$ cat config.mk
export PLATFORM = asap7
export DESIGN_NAME = popcnt_sequencer_flat
export DESIGN_NICKNAME = d
export VERILOG_FILES = /design/src/rtl/popcnt_pkg.sv /design/src/rtl/popcnt_sequencer_if.sv /design/src/rtl/fifteen_sorter.sv /design/src/rtl/thermo15_to_bin.sv /design/src/rtl/popcnt_sequencer.sv /design/src/flat_wrapper.sv
export SDC_FILE = /design/constraint.sdc
export NUM_CORES = 1
export LEC_CHECK = 0
export BUFFER_PORTS_ARGS = -buffer_cell BUFx2_ASAP7_75t_R
export CORE_UTILIZATION = 45
export CORNER = BC
export DETAILED_ROUTE_END_ITERATION = 7
export PLACE_DENSITY = 0.72
export SLEW_MARGIN = 20
export SYNTH_ARGS = -nofsm -noshare
export SYNTH_HDL_FRONTEND = slang
export SYNTH_SLANG_ARGS = --single-unit
$ cat constraint.sdc
# times in ps, capacitances in fF
create_clock -name clk -period 899 [get_ports clk]
set_clock_uncertainty 20 [all_clocks]
set_input_delay 179.8 -clock clk [delete_from_list [all_inputs] [get_ports clk]]
set_output_delay 179.8 -clock clk [all_outputs]
set_load 0.5 [all_outputs]
$ cat src/rtl/popcnt_pkg.sv
// popcnt_pkg: shared constants, FSM state type and width helpers
// for popcnt_sequencer. Optional DRAIN state: POPCNT_SORTER_PIPE_EN.
package popcnt_pkg;

  localparam int SORTER_W = 15;

  typedef enum logic [1:0] {
    IDLE  = 2'd0,
    RUN   = 2'd1,
`ifdef POPCNT_SORTER_PIPE_EN
    DRAIN = 2'd2,
`endif
    DONE  = 2'd3
  } popcnt_state_t;

  function automatic int chunks(int data_w);
    return (data_w + SORTER_W - 1) / SORTER_W;
  endfunction

  function automatic int cnt_w(int data_w);
    return $clog2(data_w + 1);
  endfunction

endpackage

$ cat src/rtl/popcnt_sequencer_if.sv
// popcnt_sequencer_if: valid/ready word in, count out, busy flag.
// master = producer/consumer side, slave = popcnt_sequencer.
interface popcnt_sequencer_if
  import popcnt_pkg::*;
#(
  parameter int DATA_W = 60
);
  localparam int CNT_W = cnt_w(DATA_W);

  logic              in_valid;
  logic              in_ready;
  logic [DATA_W-1:0] in_data;
  logic              out_valid;
  logic              out_ready;
  logic [CNT_W-1:0]  out_count;
  logic              busy;

  modport master (
    output in_valid, in_data, out_ready,
    input  in_ready, out_valid, out_count, busy
  );

  modport slave (
    input  in_valid, in_data, out_ready,
    output in_ready, out_valid, out_count, busy
  );
endinterface

$ cat src/rtl/fifteen_sorter.sv
// fifteen_sorter: 15-input bit sorter, ascending (out1 lowest).
// Ports: in1..in15 unsorted bits, out1..out15 sorted bits.
module fifteen_sorter (
  input  logic in1,  in2,  in3,  in4,  in5,
  input  logic in6,  in7,  in8,  in9,  in10,
  input  logic in11, in12, in13, in14, in15,
  output logic out1,  out2,  out3,  out4,  out5,
  output logic out6,  out7,  out8,  out9,  out10,
  output logic out11, out12, out13, out14, out15
);
  logic [14:0] v;
  logic        t;

  // Bubble network of compare-exchange cells: AND low, OR high.
  always_comb begin
    t = 1'b0;
    v = {in15, in14, in13, in12, in11, in10, in9, in8,
         in7, in6, in5, in4, in3, in2, in1};
    for (int i = 0; i < 14; i++) begin
      for (int j = 0; j < 14 - i; j++) begin
        t      = v[j];
        v[j]   = t & v[j+1];
        v[j+1] = t | v[j+1];
      end
    end
  end

  assign {out15, out14, out13, out12, out11, out10, out9, out8,
          out7, out6, out5, out4, out3, out2, out1} = v;
endmodule

$ cat src/rtl/thermo15_to_bin.sv
// thermo15_to_bin: ascending 15-bit thermometer to 4-bit count.
// Ports: thermo (bit 0 = out1), bin (0..15). Combinational.
module thermo15_to_bin (
  input  logic [14:0] thermo,
  output logic [3:0]  bin
);
  always_comb begin
    bin = '0;
    for (int i = 0; i < 15; i++) begin
      bin = bin + {3'b000, thermo[i]};
    end
  end
endmodule

$ cat src/rtl/popcnt_sequencer.sv
// popcnt_sequencer: multi-cycle popcount, one 15-bit slice per cycle.
// Ports: clk, rst (sync, active-high), bus (slave). Macro: POPCNT_SORTER_PIPE_EN.
module popcnt_sequencer
  import popcnt_pkg::*;
#(
  parameter int DATA_W = 60
) (
  input logic               clk,
  input logic               rst,
  popcnt_sequencer_if.slave bus
);
  localparam int CHUNKS = chunks(DATA_W);
  localparam int CNT_W  = cnt_w(DATA_W);
  localparam int PAD_W  = CHUNKS * SORTER_W;
  localparam int IDX_W  = (CHUNKS > 1) ? $clog2(CHUNKS) : 1;

  popcnt_state_t       state;
  logic [PAD_W-1:0]    word;
  logic [IDX_W-1:0]    idx;
  logic [CNT_W-1:0]    acc;
  logic                rdy;
  logic [SORTER_W-1:0] sorted;
  logic [3:0]          slice_cnt;
  logic [3:0]          add_cnt;
  logic [CNT_W-1:0]    sum;
  logic                last;

  // Word shifts right each RUN cycle, so the live slice is word[14:0].
  fifteen_sorter u_sort (
    .in1  (word[0]),  .in2  (word[1]),  .in3  (word[2]),
    .in4  (word[3]),  .in5  (word[4]),  .in6  (word[5]),
    .in7  (word[6]),  .in8  (word[7]),  .in9  (word[8]),
    .in10 (word[9]),  .in11 (word[10]), .in12 (word[11]),
    .in13 (word[12]), .in14 (word[13]), .in15 (word[14]),
    .out1 (sorted[0]),  .out2 (sorted[1]),  .out3 (sorted[2]),
    .out4 (sorted[3]),  .out5 (sorted[4]),  .out6 (sorted[5]),
    .out7 (sorted[6]),  .out8 (sorted[7]),  .out9 (sorted[8]),
    .out10(sorted[9]),  .out11(sorted[10]), .out12(sorted[11]),
    .out13(sorted[12]), .out14(sorted[13]), .out15(sorted[14])
  );

  thermo15_to_bin u_thermo (
    .thermo(sorted),
    .bin   (slice_cnt)
  );

`ifdef POPCNT_SORTER_PIPE_EN
  logic [3:0] pipe;
  assign add_cnt = pipe;
`else
  assign add_cnt = slice_cnt;
`endif

  // Slice counts never exceed the ones present, so no overflow.
  assign sum  = acc + CNT_W'(add_cnt);
  assign last = (idx == IDX_W'(CHUNKS - 1));

  assign bus.in_ready = rdy & ~rst;

  always_ff @(posedge clk) begin
    if (rst) begin
      state         <= IDLE;
      word          <= '0;
      idx           <= '0;
      acc           <= '0;
      rdy           <= 1'b1;
      bus.busy      <= 1'b0;
      bus.out_valid <= 1'b0;
      bus.out_count <= '0;
`ifdef POPCNT_SORTER_PIPE_EN
      pipe          <= '0;
`endif
    end else begin
      unique case (state)
        IDLE: begin
          if (bus.in_valid) begin
            word     <= PAD_W'(bus.in_data);
            acc      <= '0;
            idx      <= '0;
            rdy      <= 1'b0;
            bus.busy <= 1'b1;
            state    <= RUN;
`ifdef POPCNT_SORTER_PIPE_EN
            pipe     <= '0;
`endif
          end
        end
        RUN: begin
          acc  <= sum;
          word <= word >> SORTER_W;
          idx  <= idx + IDX_W'(1);
`ifdef POPCNT_SORTER_PIPE_EN
          pipe <= slice_cnt;
          if (last) state <= DRAIN;
`else
          if (last) begin
            state         <= DONE;
            bus.busy      <= 1'b0;
            bus.out_valid <= 1'b1;
            bus.out_count <= sum;
          end
`endif
        end
`ifdef POPCNT_SORTER_PIPE_EN
        DRAIN: begin
          acc           <= sum;
          state         <= DONE;
          bus.busy      <= 1'b0;
          bus.out_valid <= 1'b1;
          bus.out_count <= sum;
        end
`endif
        DONE: begin
          if (bus.out_ready) begin
            bus.out_valid <= 1'b0;
            rdy           <= 1'b1;
            state         <= IDLE;
          end
        end
        default: state <= IDLE;
      endcase
    end
  end
endmodule
$ cat src/flat_wrapper.sv
// flat-port wrapper written by rule: the top's interface ports become plain ports
module popcnt_sequencer_flat import popcnt_pkg::*;
#(
  parameter int DATA_W = 60
)
  (clk, rst, bus_in_valid, bus_in_data, bus_out_ready, bus_in_ready, bus_out_valid, bus_out_count, bus_busy);
  popcnt_sequencer_if #(.DATA_W(DATA_W)) bus_i ();
  input logic clk;
  input logic rst;
  input wire logic [$bits(bus_i.in_valid)-1:0] bus_in_valid;
  input wire logic [$bits(bus_i.in_data)-1:0] bus_in_data;
  input wire logic [$bits(bus_i.out_ready)-1:0] bus_out_ready;
  output wire logic [$bits(bus_i.in_ready)-1:0] bus_in_ready;
  output wire logic [$bits(bus_i.out_valid)-1:0] bus_out_valid;
  output wire logic [$bits(bus_i.out_count)-1:0] bus_out_count;
  output wire logic [$bits(bus_i.busy)-1:0] bus_busy;
  assign bus_i.in_valid = bus_in_valid;
  assign bus_i.in_data = bus_in_data;
  assign bus_i.out_ready = bus_out_ready;
  assign bus_in_ready = bus_i.in_ready;
  assign bus_out_valid = bus_i.out_valid;
  assign bus_out_count = bus_i.out_count;
  assign bus_busy = bus_i.busy;
  popcnt_sequencer #(.DATA_W(DATA_W)) u_core (.clk(clk), .rst(rst), .bus(bus_i));
endmodule
# [Word-level counts from Yosys, hierarchy flattened]
# Index checks and enable logic that the tools add are counted.
[classes] n_addsub=16 n_mul=0 n_div=0 n_lt_le_gt_ge=0 n_eq_ne=6 shift=0 mux=19 n_bitwise=212 reduce_logical=10
[op_table] operator="one-hot mux 60 bit (2 select lines)" count=1
[op_table] operator="bitwise AND 1 bit" count=106
[op_table] operator="OR 1 bit" count=105
[op_table] operator="2-to-1 mux 60 bit" count=1
[op_table] operator="adder 4 x 1 -> 4 bit" count=11
[op_table] operator="one-hot mux 6 bit (2 select lines)" count=1
[op_table] operator="AND reduction 3 bit" count=4
[op_table] operator="2-to-1 mux 2 bit" count=4
[op_table] operator="adder 6 x 4 -> 6 bit" count=1
[op_table] operator="2-to-1 mux 1 bit" count=6
[op_table] operator="2-to-1 mux 6 bit" count=1
[op_table] operator="one-hot mux 1 bit (2 select lines)" count=3
[op_table] operator="one-hot mux 2 bit (3 select lines)" count=1
[op_table] operator="nonzero test 2 bit" count=3
[op_table] operator="adder 3 x 1 -> 4 bit" count=1
[op_table] operator="equality test 2 bit (second input constant)" count=2
[op_table] operator="!= test 2 bit (second input constant)" count=2
[op_table] operator="one-hot mux 2 bit (2 select lines)" count=1
[op_table] operator="AND reduction 2 bit" count=2
[op_table] operator="adder 2 x 1 -> 3 bit" count=1
[op_table] operator="adder 1 x 1 -> 2 bit" count=1
[op_table] operator="adder 2 x 1 -> 2 bit (second input constant)" count=1
[op_table] operator="equality test 2 x 1 -> 1 bit (second input constant)" count=1
[op_table] operator="zero test 2 bit" count=1
[op_table] operator="2 further kinds" count=2
[word_totals] register_bits=79 latch_bits=0 mem_bits_rw=0 romBits=0 input_bits=64 output_inout_bits=9 wordCells=271 mem_count=0

# [Depth between registers and ports, before layout]
# Gate-level depths: netlist of the first run.
[logic_depth] word_depth=43 mapped_depth=34 depth_no_buf=30

# [Cells and area by module]
# Synthesis of the first run repeated with hierarchy kept, for this count alone.
[unflattened] hier_cells=664 hier_area_um2=85.133
[modules_own_cells] mod="popcnt_sequencer" n_inst=1 cells_each=425 area_per_inst_um2=58.684 seq_area_each_um2=23.036
[modules_own_cells] mod="fifteen_sorter" n_inst=1 cells_each=199 area_per_inst_um2=22.118 seq_area_each_um2=0.000
[modules_own_cells] mod="thermo15_to_bin" n_inst=1 cells_each=40 area_per_inst_um2=4.330 seq_area_each_um2=0.000

# [Least setup slack after synthesis of the first run]
# OpenSTA, ideal clock, no wires.
[synth_timing] path_type="register to register" from="reg u_core.word[5]" to="reg u_core.acc[4]" setup_time_ps=14.0 t_arrival_ps=695.7 t_required_ps=865.0 setup_slack_ps=169.3 stages_incl_launch_ff=32 path_buffers=2 period_less_slack_ps=729.7 path_cell_list="DFFHQNx1 > BUFx6f > AND4x2 > AO31x2 > AO31x2 > OAI22x1 > OA21x2 > OR3x1 > OA211x2 > OR3x2 > AO21x2 > OA211x2 > OA21x2 > BUFx6f > OA211x2 > OA21x2 > OA21x2 > OA21x2 > FAx1 > INVx1 > FAx1 > INVx1 > AND2x2 > FAx1 > INVx1 > FAx1 > INVx1 > FAx1 > XNOR2x2 > OA21x2 > OR3x1 > AOI21x1"
[synth_via] elab_chain_len=39 elab_cells_between_ends=206 classes_between="15 x add/sub; 1 x mux; 190 x bitwise"
[synth_lines] element="start, declared" line="popcnt_sequencer.sv:18" source="logic [PAD_W-1:0] word;"
[synth_lines] element="start signal, assigned" line="popcnt_sequencer.sv:77" source="word <= PAD_W'(bus.in_data);"
[synth_lines] element="start signal, assigned" line="popcnt_sequencer.sv:90" source="word <= word >> SORTER_W;"
[synth_lines] element="bitwise AND 1 bit or OR 1 bit (tied branches) (4 in series)" line="fifteen_sorter.sv:22, fifteen_sorter.sv:23"
[synth_lines] element="OR 1 bit or bitwise AND 1 bit (tied branches)" line="fifteen_sorter.sv:23, fifteen_sorter.sv:22"
[synth_lines] element="bitwise AND 1 bit or OR 1 bit (tied branches)" line="fifteen_sorter.sv:22, fifteen_sorter.sv:23"
[synth_lines] element="OR 1 bit or bitwise AND 1 bit (tied branches)" line="fifteen_sorter.sv:23, fifteen_sorter.sv:22"
[synth_lines] element="bitwise AND 1 bit or OR 1 bit (tied branches)" line="fifteen_sorter.sv:22, fifteen_sorter.sv:23"
[synth_lines] element="OR 1 bit or bitwise AND 1 bit (tied branches)" line="fifteen_sorter.sv:23, fifteen_sorter.sv:22"
[synth_lines] element="bitwise AND 1 bit or OR 1 bit (tied branches)" line="fifteen_sorter.sv:22, fifteen_sorter.sv:23"
[synth_lines] element="OR 1 bit or bitwise AND 1 bit (tied branches)" line="fifteen_sorter.sv:23, fifteen_sorter.sv:22"
[synth_lines] element="[... 11 more ...]"
[synth_lines] element="bitwise AND 1 bit or OR 1 bit (tied branches)" line="fifteen_sorter.sv:22, fifteen_sorter.sv:23"
[synth_lines] element="adder 1 x 1 -> 2 bit" line="thermo15_to_bin.sv:10" source="bin = bin + {3'b000, thermo[i]};"
[synth_lines] element="adder 2 x 1 -> 3 bit" line="thermo15_to_bin.sv:10"
[synth_lines] element="adder 3 x 1 -> 4 bit" line="thermo15_to_bin.sv:10"
[synth_lines] element="adder 4 x 1 -> 4 bit (10 in series)" line="thermo15_to_bin.sv:10"
[synth_lines] element="adder 4 x 1 -> 4 bit (*)" line="thermo15_to_bin.sv:10"
[synth_lines] element="adder 6 x 4 -> 6 bit (*)" line="popcnt_sequencer.sv:55" source="assign sum = acc + CNT_W'(add_cnt);"
[synth_lines] element="one-hot mux 6 bit (2 select lines) (*)" line="popcnt_sequencer.sv:74" source="unique case (state)"
[synth_lines] element="end signal, assigned" line="popcnt_sequencer.sv:89" source="acc <= sum;"
[synth_lines] element="end, declared" line="popcnt_sequencer.sv:20" source="logic [CNT_W-1:0] acc;"
# Every way passes the cells marked *; elsewhere a longest branch is shown, timed or not.
# A chain may end at the register's enable or synchronous reset.

# [Worst setup path after layout of the first run]
[layout_timing] from="reg u_core.word[4]" to="reg u_core.acc[4]"
[layout_via] elab_chain_len=40 elab_cells_between_ends=214 classes_between="15 x add/sub; 1 x mux; 198 x bitwise"
[layout_lines] element="bitwise AND 1 bit or OR 1 bit (tied branches) (3 in series)" line="fifteen_sorter.sv:22, fifteen_sorter.sv:23"
[layout_lines] element="OR 1 bit or bitwise AND 1 bit (tied branches)" line="fifteen_sorter.sv:23, fifteen_sorter.sv:22"
[layout_lines] element="bitwise AND 1 bit or OR 1 bit (tied branches)" line="fifteen_sorter.sv:22, fifteen_sorter.sv:23"
[layout_lines] element="OR 1 bit or bitwise AND 1 bit (tied branches)" line="fifteen_sorter.sv:23, fifteen_sorter.sv:22"
[layout_lines] element="bitwise AND 1 bit or OR 1 bit (tied branches)" line="fifteen_sorter.sv:22, fifteen_sorter.sv:23"
[layout_lines] element="OR 1 bit or bitwise AND 1 bit (tied branches)" line="fifteen_sorter.sv:23, fifteen_sorter.sv:22"
[layout_lines] element="bitwise AND 1 bit or OR 1 bit (tied branches)" line="fifteen_sorter.sv:22, fifteen_sorter.sv:23"
[layout_lines] element="OR 1 bit or bitwise AND 1 bit (tied branches)" line="fifteen_sorter.sv:23, fifteen_sorter.sv:22"
[layout_lines] element="[... 13 more ...]"
[layout_lines] element="bitwise AND 1 bit or OR 1 bit (tied branches)" line="fifteen_sorter.sv:22, fifteen_sorter.sv:23"
[layout_lines] element="adder 1 x 1 -> 2 bit" line="thermo15_to_bin.sv:10"
[layout_lines] element="adder 2 x 1 -> 3 bit" line="thermo15_to_bin.sv:10"
[layout_lines] element="adder 3 x 1 -> 4 bit" line="thermo15_to_bin.sv:10"
[layout_lines] element="adder 4 x 1 -> 4 bit (10 in series)" line="thermo15_to_bin.sv:10"
[layout_lines] element="adder 4 x 1 -> 4 bit (*)" line="thermo15_to_bin.sv:10"
[layout_lines] element="adder 6 x 4 -> 6 bit (*)" line="popcnt_sequencer.sv:55"
[layout_lines] element="one-hot mux 6 bit (2 select lines) (*)" line="popcnt_sequencer.sv:74"
# Marks and branches as above.

==> flow_metrics.tcl, run 1 <==
set metrics [dict create \
    dieArea_um2 239 \
    postRouteWirelength_um 1490 \
    worstPathArrival_ps 791 \
    io_buffers 72 \
    stdcell_area_um2 88.1 \
    dieHeight_um 15.5 \
    wl_per_cell_um 1.98 \
    setup_viol 0 \
    critPathMaxStageDelay_ps 62 \
    postCtsHoldBufs 0 \
    slew_headroom 0.234 \
    postCtsSetupRepairBufs 0 \
    post-route-worst-setup-slack_ps 125 \
    cts_sinks 79 \
    cp.required_ps 916 \
    power.leakage_nw 51.0 \
    drcViolationCount 0 \
    num_antenna_cells 0 \
    post-route-period-util 0.861 \
    place_area_um2 86.1 \
    drv_cap 0 \
    drtAntennaViolNets 0 \
    grtUsageTotal 0.0754 \
    area_growth_pct 7.84 \
    cpMaxStageDelayCell "DFFHQNx1" \
    worstSetupEndpointType "flip-flop" \
    synthTopCellsByCount "79 x DFFHQNx1, 63 x OA211x2, 55 x NAND2x1" \
    switchingPower_mw 0.160 \
    grt_use_m4 0.0248 \
    dr.pass1.iters 4 \
    clockRootBuffer "BUFx4" \
    die_w_um 15.5 \
    grt_most_used_layer "M2" \
    routabilityCongestion 0.551 \
    regToRegStartpoint "u_core.word[4]$_SDFFE_PP0P_" \
    fin_cells 751 \
    nNetsFinal 721 \
    cts_htree_levels 3 \
    path_max_fanout 10 \
    ys_ff_latch 79 \
    synthMostInstantiatedCell "DFFHQNx1" \
    p_int_mw 0.266 \
    clock_power_share 0.215 \
    core_area_um2 177 \
    outcome "completed" \
    holdCritPathClass "reg -> reg" \
    final-max-slew-violation-count 0 \
    clock_path_buffers 2 \
    yosysTopAreaCellShare 0.282 \
    max_freq_ghz 1.29 \
    whs_ps 19.7 \
    m2_usage 0.169 \
    startpoint "u_core.word[4]$_SDFFE_PP0P_" \
    hpwl_um 1100 \
    ys_top_cells_by_area "DFFHQNx1 28%, AOI211x1 11%, OA211x2 9.0%" \
    grt_pass1_vias 5413 \
    cts_tree "done" \
    cts_resized 0 \
    initial_core_util 0.461 \
    syn_area_per_cell_um2 0.133 \
    vias_per_cell 7.83 \
    rsz0062_at_grt "false" \
    grt_max_degree 64 \
    ir_drop_mv 1.57 \
    vias 5880 \
    ys_seq_area_frac 0.282 \
    overflow 0 \
    clkLatencyLatePin_ps 50 \
    seqPwrFrac 0.380 \
    cpMostUsedCell "OA21x2" \
    p_sw_frac 0.376 \
    synthCells 613 \
    period_needed_ps 774 \
    crit_type "reg -> reg" \
    hold_viol_final 0 \
    dpl.cell_count 735 \
    rows 49 \
    numCtsBuffers 9 \
    yosys_most_used_dff "DFFHQNx1" \
    finalSetupTns_ps 0 \
    power.density_mw_per_mm2 4840 \
    nFillCells 869 \
    netlist_area_um2 81.7 \
    drt_iter0_markers 171 \
    drive_above_1_share 0.398 \
    yosys_warnings 1 \
    path_clk_slew_ps 20 \
    ys_async_sr_fraction 0 \
    synth_cell_types 45 \
    dp_slack_ps 135 \
    synth_top_cell_by_area "DFFHQNx1" \
    m3_usage 0.154 \
    io_pins 73 \
    grt_pass1_wl_um 2510 \
    worstMarginPinSlew_ps 245 \
    syn-num-nets 686 \
    pwr-share-comb 0.405 \
    cp-start-kind "flip-flop" \
    hp-start "u_core.word[28]$_SDFFE_PP0P_" \
]
-- layer usage --
metal  wire length, um  vias up
M2                 563     3166
M3                 767      327
M6                   0        0
M4                 118       46
M5                  37        0
M1                   -     2341
M7                   0        -
-- final cells by class --
type | count | area (um2) | share of cell area
Tap cell | 98 | 2.86 | 0.0325
Multi-Input combinational cell | 440 | 52.8 | 0.600
Timing Repair Buffer | 74 | 5.42 | 0.0616
Sequential cell | 79 | 23.0 | 0.262
Inverter | 44 | 1.92 | 0.0219
Clock inverter | 6 | 0.846 | 0.00960
Clock buffer | 10 | 1.15 | 0.0131
-- critical path, delay by kind of cell, from the launching register on --
kind	cells	cell delay (ps)
fa+ha+maj	5	125
flops	1	62
xor+xnor	1	30
buf+inv	4	53
simple gates	5	144
compound gates	14	320
-- path summary, 6_finish.rpt --
path                                                     end  slack [ps]  cells after the start
worst max-delay path              u_core.acc[4]$_SDFFE_PP0P_         125                     29
worst min register to register  u_core.word[28]$_SDFFE_PP0P_          20                      1
worst min-delay path            u_core.word[28]$_SDFFE_PP0P_          20                      1
worst max register to register    u_core.acc[4]$_SDFFE_PP0P_         125                     29
-- stage by stage --
step	power, mW	utilization
floorplan	0.323	-
global placement	0.338	0.486
detailed placement	0.339	0.486
CTS	0.427	0.497
global route	0.439	0.497
finish	0.426	0.497
-- power groups by stage --
stage / sequential, mW / combinational (mW) / clock, mW
after floorplan: 0.160 / 0.164 / 0
after global placement: 0.166 / 0.171 / 0
after detailed placement: 0.167 / 0.173 / 0
after CTS: 0.162 / 0.173 / 0.0925
after global routing: 0.163 / 0.180 / 0.0963
final: 0.162 / 0.172 / 0.0917
-- layout by cell type (no fill, tap or decap), types with 3 or more instances in the layout --
cell type  netlist  layout
DFFHQNx1        79      79
BUFx2           44      72
OA211x2         63      63
NAND2x1         55      54
AOI211x1        50      50
INVx1           44      44
AO21x1          32      32
AND2x2          24      24
AND3x1          23      23
OA21x2          22      22
AO32x1          20      20
OR3x1           19      19
OR2x2           15      15
NOR2x1          14      14
MAJx2           12      12
AO31x2          10      10
AND4x1          10      10
FAx1             9       9
BUFx4            0       9
OAI22x1          7       7
NOR3x1           6       6
AO221x1          5       5
AOI21x1          5       5
XNOR2x2          4       4
AND5x1           3       3
OA22x2           3       3
OA31x2           3       3
AO211x2          3       3
NAND3x1          3       3
INVx6            0       3
-- cells by family (layout without fill, tap and decap cells) --
kind of cell | after synthesis | after routing | share of synthesized area
buffers and inverters | 94 | 134 | 0.0718
AND/OR/NAND/NOR | 177 | 177 | 0.202
XOR/XNOR | 5 | 5 | 0.00982
AO/OA/AOI/OAI | 237 | 237 | 0.392
adder cells (fa/ha/maj) | 21 | 21 | 0.0418
flip-flops | 79 | 79 | 0.282
-- registers in the layout (all words and copies together) (netlist names) --
signal / cells
u_core.word: 60
u_core.acc: 6
u_core.bus.out_count: 6
u_core.idx: 2
u_core.state: 2
u_core.bus.busy: 1
u_core.bus.out_valid: 1
u_core.rdy: 1
(Power assumes the default switching activity.)
==> run 2: changes to the inputs <==
--- a/config.mk
+++ b/config.mk
@@ -6,10 +6,10 @@
 export NUM_CORES = 1
 export LEC_CHECK = 0
 export BUFFER_PORTS_ARGS = -buffer_cell BUFx2_ASAP7_75t_R
-export CORE_UTILIZATION = 45
+export CORE_UTILIZATION = 58
 export CORNER = BC
 export DETAILED_ROUTE_END_ITERATION = 7
-export PLACE_DENSITY = 0.72
+export PLACE_DENSITY = 0.87
 export SLEW_MARGIN = 20
 export SYNTH_ARGS = -nofsm -noshare
 export SYNTH_HDL_FRONTEND = slang
==> flow_metrics.tcl, run 2 (synthesis results as in run 1) <==
set metrics [dict create \
    path_max_fanout 10 \
    max_freq_ghz 1.28 \
    initial_core_util 0.595 \
    setup_viol 0 \
    largest_reg_flops 60 \
    critPathMaxStageDelay_ps 63 \
    crit_path_end "u_core.acc[4]$_SDFFE_PP0P_" \
    hpwl_um 1070 \
    io_buffers 72 \
    drive_above_1_share 0.399 \
    postRouteWirelength_um 1470 \
    rsz0062_at_grt "false" \
    vias 5880 \
    drt_iter0_markers 174 \
    startpoint "u_core.word[4]$_SDFFE_PP0P_" \
    overflow 0 \
    final_common_cell "DFFHQNx1" \
    clockRootBuffer "BUFx4" \
    ff2ff_path_depth 29 \
    routabilityCongestion 0.552 \
    vias_per_cell 7.95 \
    worstMarginPinSlew_ps 209 \
    die_w_um 13.9 \
    final-max-slew-violation-count 0 \
    hold_viol_final 0 \
    rows 43 \
    postCtsHoldBufs 0 \
    clock_path_buffers 2 \
    postCtsSetupRepairBufs 0 \
    r2r_slack_ps 118 \
    regToRegEndpoint "u_core.acc[4]$_SDFFE_PP0P_" \
    num_antenna_cells 0 \
    cp-start-kind "flip-flop" \
    drcViolationCount 0 \
    dpl.cell_count 724 \
    grt_pass1_wl_um 2470 \
    grtUsageTotal 0.0932 \
    wl_m2_um 521 \
    regToRegStartpoint "u_core.word[4]$_SDFFE_PP0P_" \
    clkLatencyLatePin_ps 49 \
    cp.required_ps 916 \
    cts_tree "done" \
    drv_cap 0 \
    grt_max_degree 71 \
    wl_per_cell_um 1.98 \
    worstSetupEndpointType "flip-flop" \
    fin_cells 740 \
    holdCritPathClass "reg -> reg" \
    power.leakage_nw 51.7 \
    grt_pass1_vias 5509 \
    ir_drop_mv 2.33 \
    cpMaxStageDelayCell "DFFHQNx1" \
    largest_registers "u_core.word: 60 flops, u_core.acc: 6 flops, u_core.bus.out_count: 6 flops" \
    dr.pass1.iters 4 \
    post-route-period-util 0.869 \
    cts_sinks 79 \
    area_growth_pct 8.16 \
    io_pins 73 \
    layout_common_cells "79 x DFFHQNx1, 72 x BUFx2, 63 x OA211x2" \
    dieHeight_um 13.9 \
    outcome "completed" \
    cpMostUsedCell "OA21x2" \
    path_clk_slew_ps 21 \
    power.density_mw_per_mm2 5060 \
    dieArea_um2 192 \
    worstPathArrival_ps 798 \
    cts_htree_levels 3 \
    core_area_um2 137 \
    cts_resized 0 \
    numCtsBuffers 9 \
    largest-register "u_core.word" \
    drtAntennaViolNets 0 \
    m3_length_um 776 \
    period_needed_ps 781 \
    nNetsFinal 722 \
    slew_headroom 0.346 \
    crit_type "reg -> reg" \
    finalSetupTns_ps 0 \
    wl_m4_um 136 \
]
-- run 2: critical path: cells and delay by family, from the launching register on --
kind / cells / cell delay (ps)
AO/OA/AOI/OAI: 14 / 320
AND/OR/NAND/NOR: 5 / 145
adder cells (fa/ha/maj): 5 / 130
flip-flops: 1 / 63
buffers and inverters: 4 / 54
XOR/XNOR: 1 / 31
-- run 2: metal layers --
| layer | global-route usage | part of all wire | up-vias |
|---|---|---|---|
| M2 | 0.198 | 0.36 | 3177 |
| M6 | 0 | 0 | 0 |
| M4 | 0.0322 | 0.093 | 39 |
| M1 | - | - | 2343 |
| M3 | 0.201 | 0.53 | 321 |
| M7 | 0 | 0 | - |
| M5 | 0.0199 | 0.020 | 0 |
-- run 2: how the worst min path moves through the flow --
stage                                            start  slack, ps                            to  cells after the start
after detailed placement  u_core.word[40]$_SDFFE_PP0P_         20  u_core.word[40]$_SDFFE_PP0P_                      1
after floorplan           u_core.word[15]$_SDFFE_PP0P_         18  u_core.word[15]$_SDFFE_PP0P_                      1
after CTS                 u_core.word[41]$_SDFFE_PP0P_         20  u_core.word[41]$_SDFFE_PP0P_                      1
final                     u_core.word[40]$_SDFFE_PP0P_         20  u_core.word[40]$_SDFFE_PP0P_                      1
after global placement    u_core.word[27]$_SDFFE_PP0P_         19  u_core.word[27]$_SDFFE_PP0P_                      1
after global routing      u_core.word[15]$_SDFFE_PP0P_         21  u_core.word[15]$_SDFFE_PP0P_                      1
-- run 2: power by group --
| part | total [mW] | switching [mW] | internal [mW] |
|---|---|---|---|
| Sequential | 0.162 | 0.0146 | 0.147 |
| Clock | 0.112 | 0.0540 | 0.0582 |
| Combinational | 0.173 | 0.0920 | 0.0813 |
| Total | 0.447 | 0.161 | 0.287 |
-- run 2: metrics by stage --
step	utilization	setup WS [ps]	hold WS (ps)	cell area, um2	power (mW)
after floorplan	-	169	18.2	81.7	0.323
after global placement	0.625	147	19.4	85.8	0.336
after detailed placement	0.625	128	19.5	85.8	0.339
after CTS	0.643	120	19.9	88.3	0.447
after global routing	0.643	91.0	20.6	88.3	0.460
final	0.643	118	20.0	88.3	0.447
-- run 2: final cells by class --
| class | instances | area, um2 |
|---|---|---|
| multi-input cells | 440 | 52.8 |
| repair buffers | 75 | 5.51 |
| well taps | 86 | 2.51 |
| clock buffers | 12 | 1.82 |
| inverters | 44 | 1.92 |
| fillers | 641 | 49.0 |
| clock inverters | 4 | 0.700 |
| flip-flops and latches | 79 | 23.0 |
==> run 3: changes to the inputs <==
--- a/config.mk
+++ b/config.mk
@@ -6,10 +6,13 @@
 export NUM_CORES = 1
 export LEC_CHECK = 0
 export BUFFER_PORTS_ARGS = -buffer_cell BUFx2_ASAP7_75t_R
-export CORE_UTILIZATION = 58
+export CELL_PAD_IN_SITES_DETAIL_PLACEMENT = 0
+export CELL_PAD_IN_SITES_GLOBAL_PLACEMENT = 2
+export CORE_UTILIZATION = 43
 export CORNER = BC
 export DETAILED_ROUTE_END_ITERATION = 7
-export PLACE_DENSITY = 0.87
+export MAX_ROUTING_LAYER = M5
+export PLACE_DENSITY = 0.94
 export SLEW_MARGIN = 20
 export SYNTH_ARGS = -nofsm -noshare
 export SYNTH_HDL_FRONTEND = slang
==> constraint.sdc (replaced) <==
# times in ps, capacitances in fF
create_clock -name clk -period 980 [get_ports clk]
set_clock_uncertainty 20 [all_clocks]
set_input_delay 196 -clock clk [delete_from_list [all_inputs] [get_ports clk]]
set_output_delay 196 -clock clk [all_outputs]
set_load 0.5 [all_outputs]
==> flow_metrics.tcl, run 3 (synthesis results as in run 1) <==
set metrics [dict create \
    outcome "completed" \
    cts_htree_levels 3 \
    grt_most_used_layer "M2" \
    m3_length_um 744 \
    layout_common_cells "79 x DFFHQNx1, 72 x BUFx2, 63 x OA211x2" \
    core_area_um2 185 \
    dieHeight_um 15.8 \
    cp.required_ps 996 \
    hold_viol_final 0 \
    postCtsHoldBufs 0 \
    initial_core_util 0.441 \
    cts_sinks 79 \
    power.leakage_nw 51.5 \
    vias 5753 \
    grt_pass1_wl_um 2460 \
    cts_tree "done" \
    postCtsSetupRepairBufs 0 \
    cts_resized 0 \
    drcViolationCount 0 \
    period_needed_ps 775 \
    power.density_mw_per_mm2 4610 \
    final_common_cell "DFFHQNx1" \
    dieArea_um2 249 \
    drive_above_1_share 0.398 \
    m3_usage 0.149 \
    largest-register "u_core.word" \
    rows 50 \
    path_clk_slew_ps 21 \
    drtAntennaViolNets 0 \
    r2r_slack_ps 205 \
    crit_path_end "u_core.acc[4]$_SDFFE_PP0P_" \
    ff2ff_path_depth 29 \
    clockRootBuffer "BUFx4" \
    regToRegStartpoint "u_core.word[4]$_SDFFE_PP0P_" \
    slew_headroom 0.201 \
    m2_usage 0.164 \
    hpwl_um 1090 \
    num_antenna_cells 0 \
    nNetsFinal 721 \
    startpoint "u_core.word[4]$_SDFFE_PP0P_" \
    grtUsageTotal 0.0951 \
    post-route-period-util 0.791 \
    path_max_fanout 10 \
    routabilityCongestion 0.694 \
    io_buffers 72 \
    numCtsBuffers 9 \
    grt_max_degree 64 \
    final-max-slew-violation-count 0 \
    grt_pass1_vias 5280 \
    clock_path_buffers 2 \
    postRouteWirelength_um 1490 \
    die_w_um 15.8 \
    wl_m4_um 90 \
    largest_reg_flops 60 \
    worstPathArrival_ps 791 \
    largest_registers "u_core.word: 60 flops, u_core.acc: 6 flops, u_core.bus.out_count: 6 flops" \
    vias_per_cell 7.64 \
    worstSetupEndpointType "flip-flop" \
    ir_drop_mv 1.38 \
    worstMarginPinSlew_ps 256 \
    cp-start-kind "flip-flop" \
    grt_use_m4 0.0234 \
    overflow 0 \
    wl_per_cell_um 1.97 \
    crit_type "reg -> reg" \
    rsz0062_at_grt "false" \
    holdCritPathClass "reg -> reg" \
    power.total_mw 0.408 \
    wl_m2_um 608 \
    drt_iter0_markers 206 \
    setup_viol 0 \
    max_freq_ghz 1.29 \
    clkLatencyLatePin_ps 48 \
    regToRegEndpoint "u_core.acc[4]$_SDFFE_PP0P_" \
    critPathMaxStageDelay_ps 62 \
    finalSetupTns_ps 0 \
    cpMaxStageDelayCell "DFFHQNx1" \
    drv_cap 0 \
    area_growth_pct 8.25 \
    io_pins 73 \
    dr.pass1.iters 4 \
    cpMostUsedCell "OA21x2" \
]
## run 3: metal layers
metal	share of wire	up-vias
M4	0.061	45
M7	0	-
M3	0.50	216
M1	-	2341
M6	0	0
M2	0.41	3151
M5	0.028	0
## run 3: worst max-delay path: cells and delay by family (launching register included)
family / cells / cell delay, ps
DFF: 1 / 62
buffers and inverters: 4 / 54
adders and majority gates: 5 / 127
and+or+nand+nor: 5 / 143
xor gates and xnor gates: 1 / 30
AOI/OAI and AO/OA: 14 / 319
## run 3: stage by stage
stage          hold WS (ps)  worst slack (ps)  std cells  instance area (um2)  utilization
3_3_place_gp           19.3               227        737                 86.1        0.465
4_1_cts                19.9               205        753                 88.4        0.477
6_report               19.7               205        753                 88.4        0.477
2_1_floorplan          18.2               250        613                 81.7            -
5_1_grt                21.0               177        753                 88.4        0.477
3_5_place_dp           19.3               214        737                 86.1        0.465
## run 3: how the worst min path moves through the flow
| stage | endpoint | cells after the start | slack (ps) | start |
|---|---|---|---|---|
| detailed placement | u_core.word[42]$_SDFFE_PP0P_ | 1 | 19 | u_core.word[42]$_SDFFE_PP0P_ |
| finish | u_core.word[42]$_SDFFE_PP0P_ | 1 | 20 | u_core.word[42]$_SDFFE_PP0P_ |
| CTS | u_core.word[42]$_SDFFE_PP0P_ | 1 | 20 | u_core.word[42]$_SDFFE_PP0P_ |
| global route | u_core.word[39]$_SDFFE_PP0P_ | 1 | 21 | u_core.word[39]$_SDFFE_PP0P_ |
| floorplan | u_core.word[15]$_SDFFE_PP0P_ | 1 | 18 | u_core.word[15]$_SDFFE_PP0P_ |
| global placement | u_core.word[25]$_SDFFE_PP0P_ | 1 | 19 | u_core.word[25]$_SDFFE_PP0P_ |
## run 3: power breakdown
part	internal [mW]	leakage (nW)	switching, mW	total (mW)
Clock	0.0544	1.96	0.0472	0.102
Sequential	0.135	12.8	0.0134	0.148
Combinational	0.0747	36.8	0.0832	0.158
## run 3: layout make-up
| class | instances | area, um2 |
|---|---|---|
| fill | 937 | 96.8 |
| timing repair buffer | 74 | 5.42 |
| inverter | 44 | 1.92 |
| clock inverter | 3 | 0.335 |
| sequential | 79 | 23.0 |
| multi-input combinational | 440 | 52.8 |
| clock buffer | 13 | 1.94 |
| tap | 100 | 2.92 |
